File: src/rtl/seq_restoring_divider_pkg.sv
// Shared definitions for the sequential restoring divider.
package div_pkg;

  localparam int unsigned DW_DEF = 8;
  localparam int unsigned SW_DEF = 4;

  localparam logic [DW_DEF-1:0] DIV0_QUOT = {DW_DEF{1'b1}};

  typedef enum logic [1:0] {
    IDLE = 2'd0,
    CALC = 2'd1,
    DONE = 2'd2
  } div_state_t;

endpackage

File: src/rtl/seq_restoring_divider_step.sv
// One combinational restoring-division iteration: shift in a dividend bit, trial-subtract.
module div_step #(
  parameter int unsigned SW = 4
) (
  input  logic [SW-1:0] rem,
  input  logic          din,
  input  logic [SW-1:0] divisor,
  output logic [SW-1:0] rem_nxt,
  output logic          q
);

  logic [SW:0] pr;
  logic [SW:0] diff;

  always_comb begin
    pr   = {rem, din};
    diff = pr - {1'b0, divisor};
    q    = (pr >= {1'b0, divisor});
    // rem < divisor on entry, so the difference always fits in SW bits
    rem_nxt = q ? diff[SW-1:0] : pr[SW-1:0];
  end

endmodule

File: src/rtl/seq_restoring_divider.sv
// Sequential restoring divider, one quotient bit per clock, operands captured on start's falling edge.
// Optional: SEQ_DIV_EARLY_EXIT_EN skips iteration when dividend < divisor.
module seq_restoring_divider
  import div_pkg::*;
#(
  parameter int unsigned DW = DW_DEF,
  parameter int unsigned SW = SW_DEF
) (
  input  logic          clk,
  input  logic          rst,
  input  logic [DW-1:0] dividend,
  input  logic [SW-1:0] divisor,
  input  logic          start,
  output logic [DW-1:0] quotient,
  output logic [SW-1:0] remainder,
  output logic          valid,
  output logic          busy,
  output logic          div_by_zero
);

  localparam int unsigned CW = $clog2(DW + 1);
  localparam logic [DW-1:0] Q_ALL_ONES = (DW == DW_DEF) ? DW'(DIV0_QUOT) : {DW{1'b1}};

  div_state_t    state, state_nxt;
  logic [DW-1:0] dq, dq_nxt;
  logic [SW-1:0] dvs, dvs_nxt;
  logic [SW-1:0] rem, rem_nxt;
  logic [CW-1:0] count, count_nxt;
  logic [DW-1:0] quotient_nxt;
  logic [SW-1:0] remainder_nxt;
  logic          valid_nxt, busy_nxt, dz_nxt;
  logic          start_d;
  logic          start_edge;
  logic [SW-1:0] step_rem;
  logic          step_q;

  assign start_edge = start_d & ~start;

  div_step #(.SW(SW)) u_step (
    .rem     (rem),
    .din     (dq[DW-1]),
    .divisor (dvs),
    .rem_nxt (step_rem),
    .q       (step_q)
  );

  // State and datapath registers
  always_ff @(posedge clk or negedge rst) begin
    if (!rst) begin
      state       <= IDLE;
      start_d     <= 1'b0;
      dq          <= '0;
      dvs         <= '0;
      rem         <= '0;
      count       <= '0;
      quotient    <= '0;
      remainder   <= '0;
      valid       <= 1'b0;
      busy        <= 1'b0;
      div_by_zero <= 1'b0;
    end else begin
      state       <= state_nxt;
      start_d     <= start;
      dq          <= dq_nxt;
      dvs         <= dvs_nxt;
      rem         <= rem_nxt;
      count       <= count_nxt;
      quotient    <= quotient_nxt;
      remainder   <= remainder_nxt;
      valid       <= valid_nxt;
      busy        <= busy_nxt;
      div_by_zero <= dz_nxt;
    end
  end

  // Next-state and next-register logic
  always_comb begin
    state_nxt     = state;
    dq_nxt        = dq;
    dvs_nxt       = dvs;
    rem_nxt       = rem;
    count_nxt     = count;
    quotient_nxt  = quotient;
    remainder_nxt = remainder;
    dz_nxt        = div_by_zero;
    valid_nxt     = 1'b0;
    busy_nxt      = busy;

    // busy covers the valid cycle, then drops
    if (valid) busy_nxt = 1'b0;

    case (state)
      IDLE: begin
        if (start_edge && !busy) begin
          dq_nxt    = dividend;
          dvs_nxt   = divisor;
          rem_nxt   = '0;
          count_nxt = CW'(DW);
          busy_nxt  = 1'b1;
          if (divisor == '0) begin
            state_nxt = DONE;
          end
`ifdef SEQ_DIV_EARLY_EXIT_EN
          else if (dividend < DW'(divisor)) begin
            dq_nxt    = '0;
            rem_nxt   = dividend[SW-1:0];
            state_nxt = DONE;
          end
`endif
          else begin
            state_nxt = CALC;
          end
        end
      end
      CALC: begin
        dq_nxt    = {dq[DW-2:0], step_q};
        rem_nxt   = step_rem;
        count_nxt = count - CW'(1);
        if (count == CW'(1)) state_nxt = DONE;
      end
      DONE: begin
        valid_nxt = 1'b1;
        state_nxt = IDLE;
        if (dvs == '0) begin
          quotient_nxt  = Q_ALL_ONES;
          remainder_nxt = '0;
          dz_nxt        = 1'b1;
        end else begin
          quotient_nxt  = dq;
          remainder_nxt = rem;
          dz_nxt        = 1'b0;
        end
      end
      default: state_nxt = IDLE;
    endcase
  end

endmodule

File: config.mk
export PLATFORM = ihp-sg13g2
export DESIGN_NAME = seq_restoring_divider
export DESIGN_NICKNAME = d
export VERILOG_FILES = /design/src/rtl/seq_restoring_divider_pkg.sv /design/src/rtl/seq_restoring_divider_step.sv /design/src/rtl/seq_restoring_divider.sv
export SDC_FILE = /design/constraint.sdc
export NUM_CORES = 1
export LEC_CHECK = 0
export BUFFER_PORTS_ARGS = -buffer_cell sg13g2_buf_2
export CAP_MARGIN = 10
export CORE_UTILIZATION = 58
export CTS_BUF_LIST = sg13g2_buf_2
export DETAILED_ROUTE_END_ITERATION = 16
export PLACE_DENSITY = 0.83
export SYNTH_ARGS = -nofsm -noshare
export SYNTH_HDL_FRONTEND = slang
export SYNTH_SLANG_ARGS = --single-unit
File: constraint.sdc
create_clock -name clk -period 1.1 [get_ports clk]
set_input_delay 0.11 -clock clk [delete_from_list [all_inputs] [get_ports clk]]
set_output_delay 0.11 -clock clk [all_outputs]
set_load 0.01 [all_outputs]
==> key figures, run 1 <==
Power
  • Pwr Density: 1352 mW/mm^2
  • Maximum vdd drop: 0.006605 V
  • Total power: 0.005529 W
  • Pleak: 131.8 nW

Global routing
  • GR Overflow Total: 0
  • Largest net degree at the start of global routing: 9
  • Global-route wire length before repair: 10.07 mm
  • Vias in the first global route: 1652
  • Total GRT Usage: 7.317%
  • Initial antenna violation count: 0

Logic synthesis
  • Gate Count Post-Synth: 199
  • Post-synthesis simple-gate area fraction: 22.96%
  • Xor and xnor area share after synthesis: 1.249%
  • Most frequent cell after synthesis: dfrbpq_1
  • Post-Syn Nets: 214
  • Syn Area/Cell: 17.51 um^2
  • Post-synthesis compound-gate area fraction: 9.265%
  • Seq/Total Area, Yosys: 53.41%
  • Synth Register Bits: 38
  • Post-synth cell types: 29
  • Top cells by area, synth: dfrbpq_1 (53%), mux2_1 (8.8%), nand2_1 (7.1%)
  • Post-synthesis mux area share: 9.422%
  • Commonest cells post-synth: dfrbpq_1 (38), nand2_1 (34), mux2_1 (17)
  • Top_reg_cell synth: dfrbpq_1
  • Cell Area, Synth: 0.003485 mm^2
  • Synth warn: 1
  • Synth area leader: dfrbpq_1
  • Area share of the leading cell type in the synthesized netlist: 53.41%
  • Largest family of logic cells by synthesized area: simple AND/OR/NAND/NOR gates

Setup path
  • Crit-path cells: nor2b_2, buf_1, buf_8, o21ai_1, xnor2_1, or4_1, nand4_1
  • CP delay by family, top: simple AND/OR/NAND/NOR gates
  • Critical Path End Type: flop
  • Setup crit start kind: flop
  • Crit path kind: flop to flop
  • Slowest stage delay, CP: 0.22 ns
  • CP required: 1.22 ns
  • CP max-delay cell: or4_1
  • Data arrival, critical path: 1.25 ns
  • CP Max Fanout: 6
  • CP bufs+invs: 2

Timing
  • Max_slew headroom: 85.22%
  • Max frequency: 883.7 MHz
  • Hold WS: 0.03294 ns
  • Part of the cycle the worst path needs: 102.9%
  • Worst-margin pin slew: 0.3706 ns
  • Final WS setup: -0.03165 ns
  • Pins over their fanout limit: 0
  • Final Hold Fails: 0
  • RSZ-0062 raised after global routing: yes
  • Fin. max-slew vios: 0
  • Final Critical Period: 1.132 ns
  • Final Setup Violations: 1
  • Fin Clk Skew: 0.01333 ns

Clock network
  • Clock sinks: 38
  • Longest Clk Path Bufs: 2
  • Htree depth: 3
  • Worst skew pair latency: 0.24 ns
  • CTS clk-pin slew, worst paths: 0.06 ns
  • TritonCTS buffer count: 9
  • CTS tree: built
  • CTS root buffer: buf_2

Final layout
  • Area growth, synth to finish: 17.33%
  • Area occupied by multi-input gates: 0.001520 mm^2
  • Fin area: 0.004090 mm^2
  • Fin util: 70.44%
  • Sequential cell area: 0.001867 mm^2
  • Share of cells above drive strength 1: 23.95%
  • Final #Nets: 278
  • Antenna diodes: 0
  • Fillcell total: 273

Detailed routing
  • Wire per inst: 23.76 um
  • DR pass1 iterations: 4
  • Routed vias: 1638
  • Vias per cell: 6.228
  • DR DRC count: 0
  • Final WL: 6.250 mm
  • Routed Antenna Nets: 0
  • Initial drt markers: 99

Hold path
  • Hold Path Class: primary input to flop

Floorplanning
  • Row cnt: 20
  • Die area: 0.01266 mm^2
  • Total I/O pin count: 30
  • Core area: 0.005806 mm^2
  • Die span in y: 112.5 um
  • Tapcell Cnt: 0
  • Die Wd: 112.5 um
  • Initial Utilization: 60.03%

Place
  • Routability cong.: 0.4743
  • Post-DP Area: 0.003888 mm^2
  • Port bufs: 29
  • DP HPWL: 4.751 mm
  • Place WS: -0.0003432 ns

Run status
  • Status: finished with violations
  • Violated checks: negative setup slack

Run
  • Max-cap violation count: 0
## metrics by stage
step | cells | TNS [ns]
2_1_floorplan | 199 | 0
3_3_place_gp | 247 | 0
3_5_place_dp | 247 | -0.0003432
4_1_cts | 259 | 0
5_1_grt | 263 | -0.1285
6_report | 263 | -0.03165
## final timing paths
check | startpoint | to | slack, ns | cells past startpoint
setup reg to reg | dvs[0] | rem[2] | -0.03 | 7
hold reg to reg | valid | busy | 0.28 | 1
min in group asynchronous | rst | dvs[3] | 0.09 | 1
setup / recovery | dvs[0] | rem[2] | -0.03 | 7
max in group asynchronous | rst | div_by_zero | 0.67 | 3
hold / removal | divisor[3] | dvs[3] | 0.03 | 3
## cell usage in the layout (no fill, tap or decap), types with 4 or more instances in the layout
cell type,n
dfrbpq_1,35
nor2_1,6
nand3_1,14
nor3_1,9
a21oi_1,6
a221oi_1,5
nand2b_1,4
inv_1,13
buf_1,19
nor2b_2,5
nand2_1,33
o21ai_1,16
nor4_1,4
mux2_1,17
buf_2,46
## sequential cells by signal (all words and copies together) (netlist names)
register / flops
valid: 1
busy: 1
quotient: 8
remainder: 4
start_d: 1
state: 2
count: 4
dq: 8
div_by_zero: 1
rem: 4
dvs: 4
## logic make-up after synthesis
family	after synthesis
simple gates	90
flops	38
compound gates	31
buf+inv	19
mux	18
xor+xnor	3
## per-layer routing
layer   up-vias  wire length (um)  GRT usage (%)
Metal5        -                 0              0
Metal4        0               289              0
Metal3       52              2593          10.95
Metal2      733              3367          19.36
Metal1      853                 -              -
## report_power, final
| part | switching (W) | internal (W) | total (W) |
|---|---|---|---|
| registers | 0.000318 | 0.00273 | 0.00305 |
| clock network | 0.000297 | 0.000167 | 0.000463 |
| logic | 0.000975 | 0.00104 | 0.00201 |
## tightest hold or removal path: cells and delay by family
family,cells,cell delay (ns)
buf+inv,1,0.06
compound gates,1,0.04
simple gates,1,0.04
## area by class of cell
| cell class | count | share of cell area, % |
|---|---|---|
| clock inverter | 2 | 0.2662 |
| clock buffer | 9 | 1.996 |
| timing repair buffer | 60 | 13.27 |
| sequential | 38 | 45.65 |
| inverter | 12 | 1.642 |
| multi-input combinational | 142 | 37.18 |
## what timing repair did
action                                  in CTS  in global routing
setup buffers                                0                  4
endpoints found under the setup margin       3                 21
hold buffers                                 1                  0
resized for setup                            2                 16
pin swaps                                    0                  6
hold endpoints to repair                     1                  0
Power figures use the tool's default switching activity.
==> inputs of run 2 (changes only) <==
Settings changed: CORE_MARGIN from default to 24.
==> run 2 against run 1 <==
Against the previous run: cell count shrank 1.1%; the run now ends clean; die area is 24% higher; worst hold slack better by 0.0096 ns.
==> key figures, run 2 (synthesis gave the netlist of run 1 again) <==
Run status
  • Status: finished clean

Setup path
  • Crit path kind: flop to flop
  • CP Launch Point: dvs[0]
  • RR Startpoint: dvs[0]
  • Data arrival, critical path: 1.23 ns (-0.02 ns)
  • Reg-to-reg endpoint: dq[0]
  • Reg2reg setup slack: 0.003 ns (+0.03 ns)
  • R2R cell count: 6 (-1)
  • CP Max Fanout: 6 (unchanged)
  • CP required: 1.24 ns (+0.02 ns)
  • CP endpoint: dq[0]
  • Critical Path End Type: flop
  • Setup crit start kind: flop

Timing
  • Final Critical Period: 1.097 ns (-0.03472 ns)
  • Max frequency: 911.6 MHz (+3.2%)
  • Part of the cycle the worst path needs: 99.72% (-3.2 points)
  • Final Setup Violations: 0 (-1)
  • Fin. max-slew vios: 0 (unchanged)
  • Max_slew headroom: 86.62% (+1.4 points)
  • Fin Clk Skew: 0.01159 ns (-0.001735 ns)
  • Pins over their fanout limit: 0 (unchanged)
  • RSZ-0062 raised after global routing: yes
  • Final WS setup: 0.003076 ns (+0.03472 ns)
  • Worst-margin pin slew: 0.3356 ns (-0.03501 ns)
  • Final Hold Fails: 0 (unchanged)

Place
  • Post-DP Area: 0.003881 mm^2 (-0.19%)
  • Routability cong.: 0.5144 (+8.5%)
  • Dpl cells: 245 (-0.81%)
  • DP HPWL: 5.092 mm (+7.2%)
  • Port bufs: 29 (unchanged)
  • Place WS: -0.02761 ns (-0.02727 ns)

Floorplanning
  • Die span in y: 125.5 um (+12%)
  • Die Wd: 125.5 um (+12%)
  • Total I/O pin count: 30 (unchanged)
  • Initial Utilization: 62.80% (+2.8 points)
  • Row cnt: 19 (-5.0%)
  • Core area: 0.005550 mm^2 (-4.4%)
  • Die area: 0.01576 mm^2 (+24%)
  • Tapcell Cnt: 0 (unchanged)

Global routing
  • Largest net degree at the start of global routing: 9 (unchanged)
  • Total GRT Usage: 5.927% (-1.4 points)
  • Global-route wire length before repair: 10.29 mm (+2.1%)
  • Initial antenna violation count: 0 (unchanged)
  • Vias in the first global route: 1622 (-1.8%)
  • GR Overflow Total: 0 (unchanged)

Final layout
  • Most common cell after layout, fill and taps aside: buf_2
  • Antenna diodes: 0 (unchanged)
  • Final #Nets: 275 (-1.1%)
  • Area growth, synth to finish: 16.40%
  • Finished Layout Cells: 260 (-1.1%)
  • Commonest cells after routing, fill and taps aside: buf_2 (44), dfrbpq_1 (34), nand2_1 (33), buf_1 (18), mux2_1 (17)
  • Top flop regs: dq: 8 flops, quotient: 8 flops
  • Fin area: 0.004057 mm^2 (-0.80%)
  • Share of cells above drive strength 1: 23.08% (-0.88 points)
  • Fillcell total: 249 (-8.8%)
  • Fin util: 73.10% (+2.7 points)

Clock network
  • CTS clk-pin slew, worst paths: 0.07 ns (about the same)
  • Htree depth: 3 (unchanged)
  • CTS root buffer: buf_2
  • Worst skew pair latency: 0.25 ns (about the same)
  • CTS tree: built
  • Clock sinks: 38 (unchanged)
  • TritonCTS buffer count: 9 (unchanged)
  • Longest Clk Path Bufs: 2 (unchanged)

Power
  • Sw frac: 28.86% (+0.11 points)
  • Flop pwr share: 56.2% (+1.0 points)
  • Switching power of the nets: 0.001584 W (-0.36%)
  • Pwr Density: 1353 mW/mm^2 (about the same)
  • Pleak: 117.5 nW (-11%)
  • Maximum vdd drop: 0.01329 V (+100%)
  • Int Pwr: 0.003904 W (-0.91%)
  • Combinational share of power: 35.2% (-1.2 points)
  • Total power: 0.005488 W (-0.75%)
  • Clk pwr share: 8.6% (+0.2 points)

Detailed routing
  • DR pass1 iterations: 4 (unchanged)
  • Metal2 wire length: 3.405 mm (+1.1%)
  • DR DRC count: 0 (unchanged)
  • Routed vias: 1654 (+0.98%)
  • Wire per inst: 25.08 um (+5.5%)
  • Initial drt markers: 161 (+63%)
  • Metal3 routed WL: 2.756 mm (+6.3%)
  • Routed Antenna Nets: 0 (unchanged)
  • Final WL: 6.520 mm (+4.3%)
  • Vias per cell: 6.362 (+2.1%)
  • Metal4 Wirelength: 352 um (+22%)

Hold path
  • Hold Path Class: primary input to flop

Run
  • Max-cap violation count: 0 (unchanged)
[run 2: cell count changes in the layout (fill, tap and decap cells not counted)]
cell / previous run / this run
buf_2: 46 / 44
buf_1: 19 / 18
buf_4: 2 / 1
dfrbpq_1: 35 / 34
dfrbpq_2: 3 / 4
dlygate4sd3_1: 1 / 2
nor4_1: 4 / 5
nor4_2: 2 / 1
[run 2: metal layers]
metal | track usage (%) | share of wire (%) | vias to the layer above
Metal1 | - | - | 850
Metal2 | 15.74 | 52 | 729
Metal3 | 8.733 | 42 | 73
Metal4 | 0.05886 | 5.4 | 2
Metal5 | 0 | 0.092 | -
[run 2: cell type report]
cell class	count	area [um^2]	area share (%)
clock buffers	9	81.65	2.013
clock inverters	2	10.89	0.2683
inverters	12	67.13	1.655
multi-input cells	142	1510	37.21
flip-flops and latches	38	1869	46.06
repair buffers	57	518.9	12.79
[run 2: power by group through the flow]
stage | registers (W) | logic, W | clock network [W]
floorplan | 0.00303 | 0.00130 | 0
global placement | 0.00306 | 0.00178 | 0
detailed placement | 0.00310 | 0.00187 | 0
CTS | 0.00307 | 0.00189 | 0.000487
global route | 0.00315 | 0.00213 | 0.000547
finish | 0.00309 | 0.00193 | 0.000471
[run 2: worst min path at each step]
stage                          start       to  cells after the start
after global routing      divisor[1]   dvs[1]                      2
final                     divisor[3]   dvs[3]                      3
after CTS                 divisor[2]   dvs[2]                      3
after detailed placement       start  start_d                      1
after floorplan                start  start_d                      0
after global placement         start  start_d                      1
[run 2: stage by stage]
step	hold slack, ns	setup TNS [ns]
finish	0.04253	0
global placement	0.2207	0
detailed placement	0.2271	-0.1456
CTS	0.01367	0
global route	0.02454	-0.1437
floorplan	0.1422	0
[run 2: worst max-delay path: stages (launching register included)]
cell      delay [ns]
dfrbpq_1        0.20
nor2b_2         0.15
o21ai_1         0.10
a221oi_1        0.18
buf_2           0.15
o21ai_1         0.08
mux2_1          0.13
[run 2: timing repair]
action | CTS | global route
hold buffers | 1 | 1
endpoints found under the hold margin | 1 | 1
setup buffers | 0 | 2
gates resized for setup | 2 | 12
pin swaps | 0 | 1
endpoints found under the setup margin | 7 | 19
==> inputs of run 3 (changes only) <==
Settings changed: REMOVE_ABC_BUFFERS from default to 1.
==> run 3 against run 2 <==
Against the previous run: maximum frequency shrank 0.12%; global-route usage is essentially flat; count of clock-buffer cells in the layout unchanged; largest cell class unchanged; highest routed layer unchanged.
==> key figures, run 3 (synthesis gave the netlist of run 1 again) <==
Floorplanning
  • Row cnt: 19 (unchanged)
  • Core area: 0.005550 mm^2 (unchanged)
  • Initial Utilization: 62.80% (unchanged)
  • Die span in y: 125.5 um (unchanged)
  • Die Wd: 125.5 um (unchanged)
  • Die area: 0.01576 mm^2 (unchanged)
  • Tapcell Cnt: 0 (unchanged)
  • Total I/O pin count: 30 (unchanged)

Timing
  • Max frequency: 910.5 MHz (-0.12%)
  • RSZ-0062 raised after global routing: yes
  • Setup_tns: 0 ns (unchanged)
  • Part of the cycle the worst path needs: 99.84% (+0.12 points)
  • Final Hold Fails: 0 (unchanged)
  • Fin. max-slew vios: 0 (unchanged)
  • Max_slew headroom: 86.06% (-0.56 points)
  • Final WS setup: 0.001720 ns (-0.001357 ns)
  • Final Setup Violations: 0 (unchanged)
  • Worst-margin pin slew: 0.3495 ns (+0.01397 ns)
  • Final Critical Period: 1.098 ns (+0.001357 ns)
  • Fin Clk Skew: 0.01301 ns (+0.001423 ns)
  • Pins over their fanout limit: 0 (unchanged)
  • Hold WS: 0.03963 ns (-0.002907 ns)

Place
  • Routability cong.: 0.5138 (-0.12%)
  • Place WS: 0.04355 ns (+0.07116 ns)
  • Post-DP Area: 0.003906 mm^2 (+0.65%)
  • Port bufs: 29 (unchanged)
  • DP HPWL: 5.266 mm (+3.4%)

Final layout
  • Commonest cells after routing, fill and taps aside: buf_2 (43), dfrbpq_1 (38), nand2_1 (34), buf_1 (26), mux2_1 (17)
  • Share of cells above drive strength 1: 19.62% (-3.5 points)
  • Fillcell total: 244 (-2.0%)
  • Antenna diodes: 0 (unchanged)
  • Fin area: 0.004062 mm^2 (+0.13%)
  • Final #Nets: 280 (+1.8%)
  • Sequential cell area: 0.001862 mm^2 (-0.39%)
  • Area occupied by multi-input gates: 0.001504 mm^2 (-0.36%)
  • Most common cell after layout, fill and taps aside: buf_2
  • Top flop regs: dq: 8 flops, quotient: 8 flops
  • Area growth, synth to finish: 16.55%

Detailed routing
  • Metal2 wire length: 3.440 mm (+1.0%)
  • Routed vias: 1737 (+5.0%)
  • Metal4 Wirelength: 503 um (+43%)
  • Vias per cell: 6.555 (+3.0%)
  • Wire per inst: 25.02 um (-0.22%)
  • Final WL: 6.631 mm (+1.7%)
  • Routed Antenna Nets: 0 (unchanged)
  • DR pass1 iterations: 4 (unchanged)
  • DR DRC count: 0 (unchanged)
  • Initial drt markers: 149 (-7.5%)
  • Metal3 routed WL: 2.666 mm (-3.3%)

Power
  • Maximum vdd drop: 0.01399 V (+5.2%)
  • Pwr Density: 1349 mW/mm^2 (-0.26%)
  • Pleak: 118.3 nW (+0.67%)

Setup path
  • Crit path kind: flop to flop
  • Critical Path End Type: flop
  • CP required: 1.20 ns (-0.04 ns)
  • R2R cell count: 6 (unchanged)
  • Data arrival, critical path: 1.20 ns (-0.03 ns)
  • Crit-path cells: nor2b_2, o21ai_1, a221oi_1, buf_2, nand3b_1, nand3_1
  • CP max-delay cell: a221oi_1
  • Slowest stage delay, CP: 0.23 ns (+0.03 ns)
  • Setup crit start kind: flop
  • RR Startpoint: dvs[0]
  • CP Max Fanout: 3 (-3)
  • Reg-to-reg endpoint: rem[0]
  • Reg2reg setup slack: 0.002 ns (about the same)

Clock network
  • CTS clk-pin slew, worst paths: 0.05 ns (-0.02 ns)
  • Htree depth: 3 (unchanged)
  • Longest Clk Path Bufs: 2 (unchanged)
  • Worst skew pair latency: 0.25 ns (about the same)
  • TritonCTS buffer count: 9 (unchanged)
  • CTS tree: built
  • CTS root buffer: buf_2
  • Clock sinks: 38 (unchanged)

Global routing
  • Total GRT Usage: 5.965% (+0.039 points)
  • Vias in the first global route: 1620 (-0.12%)
  • Largest net degree at the start of global routing: 9 (unchanged)
  • Initial antenna violation count: 0 (unchanged)
  • GR Overflow Total: 0 (unchanged)
  • Global-route wire length before repair: 10.43 mm (+1.4%)

Hold path
  • Hold Path Class: primary input to flop
  • Hold-critical path endpoint: dvs[2]
  • Hold Path Origin: divisor[2]
  • Hold Path Depth: 3 (unchanged)

Run status
  • Status: finished clean

Run
  • Max-cap violation count: 0 (unchanged)
-- run 3: cell count changes in the layout (fill, tap and decap cells not counted) --
cell / change
buf_2: -1
nor2b_1: +2
nand2_2: -1
dfrbpq_2: -4
nor2b_2: -2
buf_4: -1
dlygate4sd3_1: -1
nand2b_1: -1
nand2b_2: +1
buf_1: +8
nand2_1: +1
dfrbpq_1: +4
-- run 3: layout make-up --
class	count	share of cell area (%)
clock inverter	2	0.2680
multi-input combinational	142	37.03
inverter	12	1.653
sequential	38	45.82
clock buffer	9	2.010
timing repair buffer	62	13.22
-- run 3: worst max-delay path, delay by kind of cell, from the launching register on --
family,cells,cell delay (ns)
compound gates,2,0.33
flops,1,0.19
buf+inv,1,0.15
simple gates,3,0.31
-- run 3: worst max path at each step --
stage,end,depth (start not counted),startpoint,slack (ns)
3_5_place_dp,rem[2],6,dvs[0],0.04
5_1_grt,rem[0],6,dvs[0],-0.06
4_1_cts,quotient[5],6,state[1],0.01
3_3_place_gp,rem[0],6,dvs[0],0.07
2_1_floorplan,dvs[0],3,busy,-0.15
6_report,rem[0],6,dvs[0],0.002
-- run 3: where the power goes --
part	internal [W]	total [W]	switching [W]
Combinational	0.00100	0.00199	0.000981
Clock	0.000166	0.000451	0.000284
Sequential	0.00272	0.00304	0.000321
Total	0.00389	0.00548	0.00159
-- run 3: metal layers --
metal / vias up / track usage [%] / share of wire, %
Metal3: 116 / 8.688 / 40
Metal1: 860 / - / -
Metal4: 5 / 0 / 7.6
Metal2: 756 / 16.04 / 52
Metal5: - / 0 / 0.32
-- run 3: stage by stage --
stage | total power [W] | util (%) | cells
6_report | 0.005481 | 73.19 | 265
4_1_cts | 0.005426 | 72.34 | 261
3_5_place_dp | 0.004982 | 70.38 | 249
5_1_grt | 0.005808 | 73.19 | 265
2_1_floorplan | 0.004268 | - | 192
3_3_place_gp | 0.004863 | 70.38 | 249
-- run 3: timing repair --
item | 4_1_cts | 5_1_grt
resized for setup | 0 | 7
hold buffers | 1 | 0
endpoints found under the setup margin | 0 | 26
setup buffers | 0 | 4
hold endpoints to repair | 1 | 0
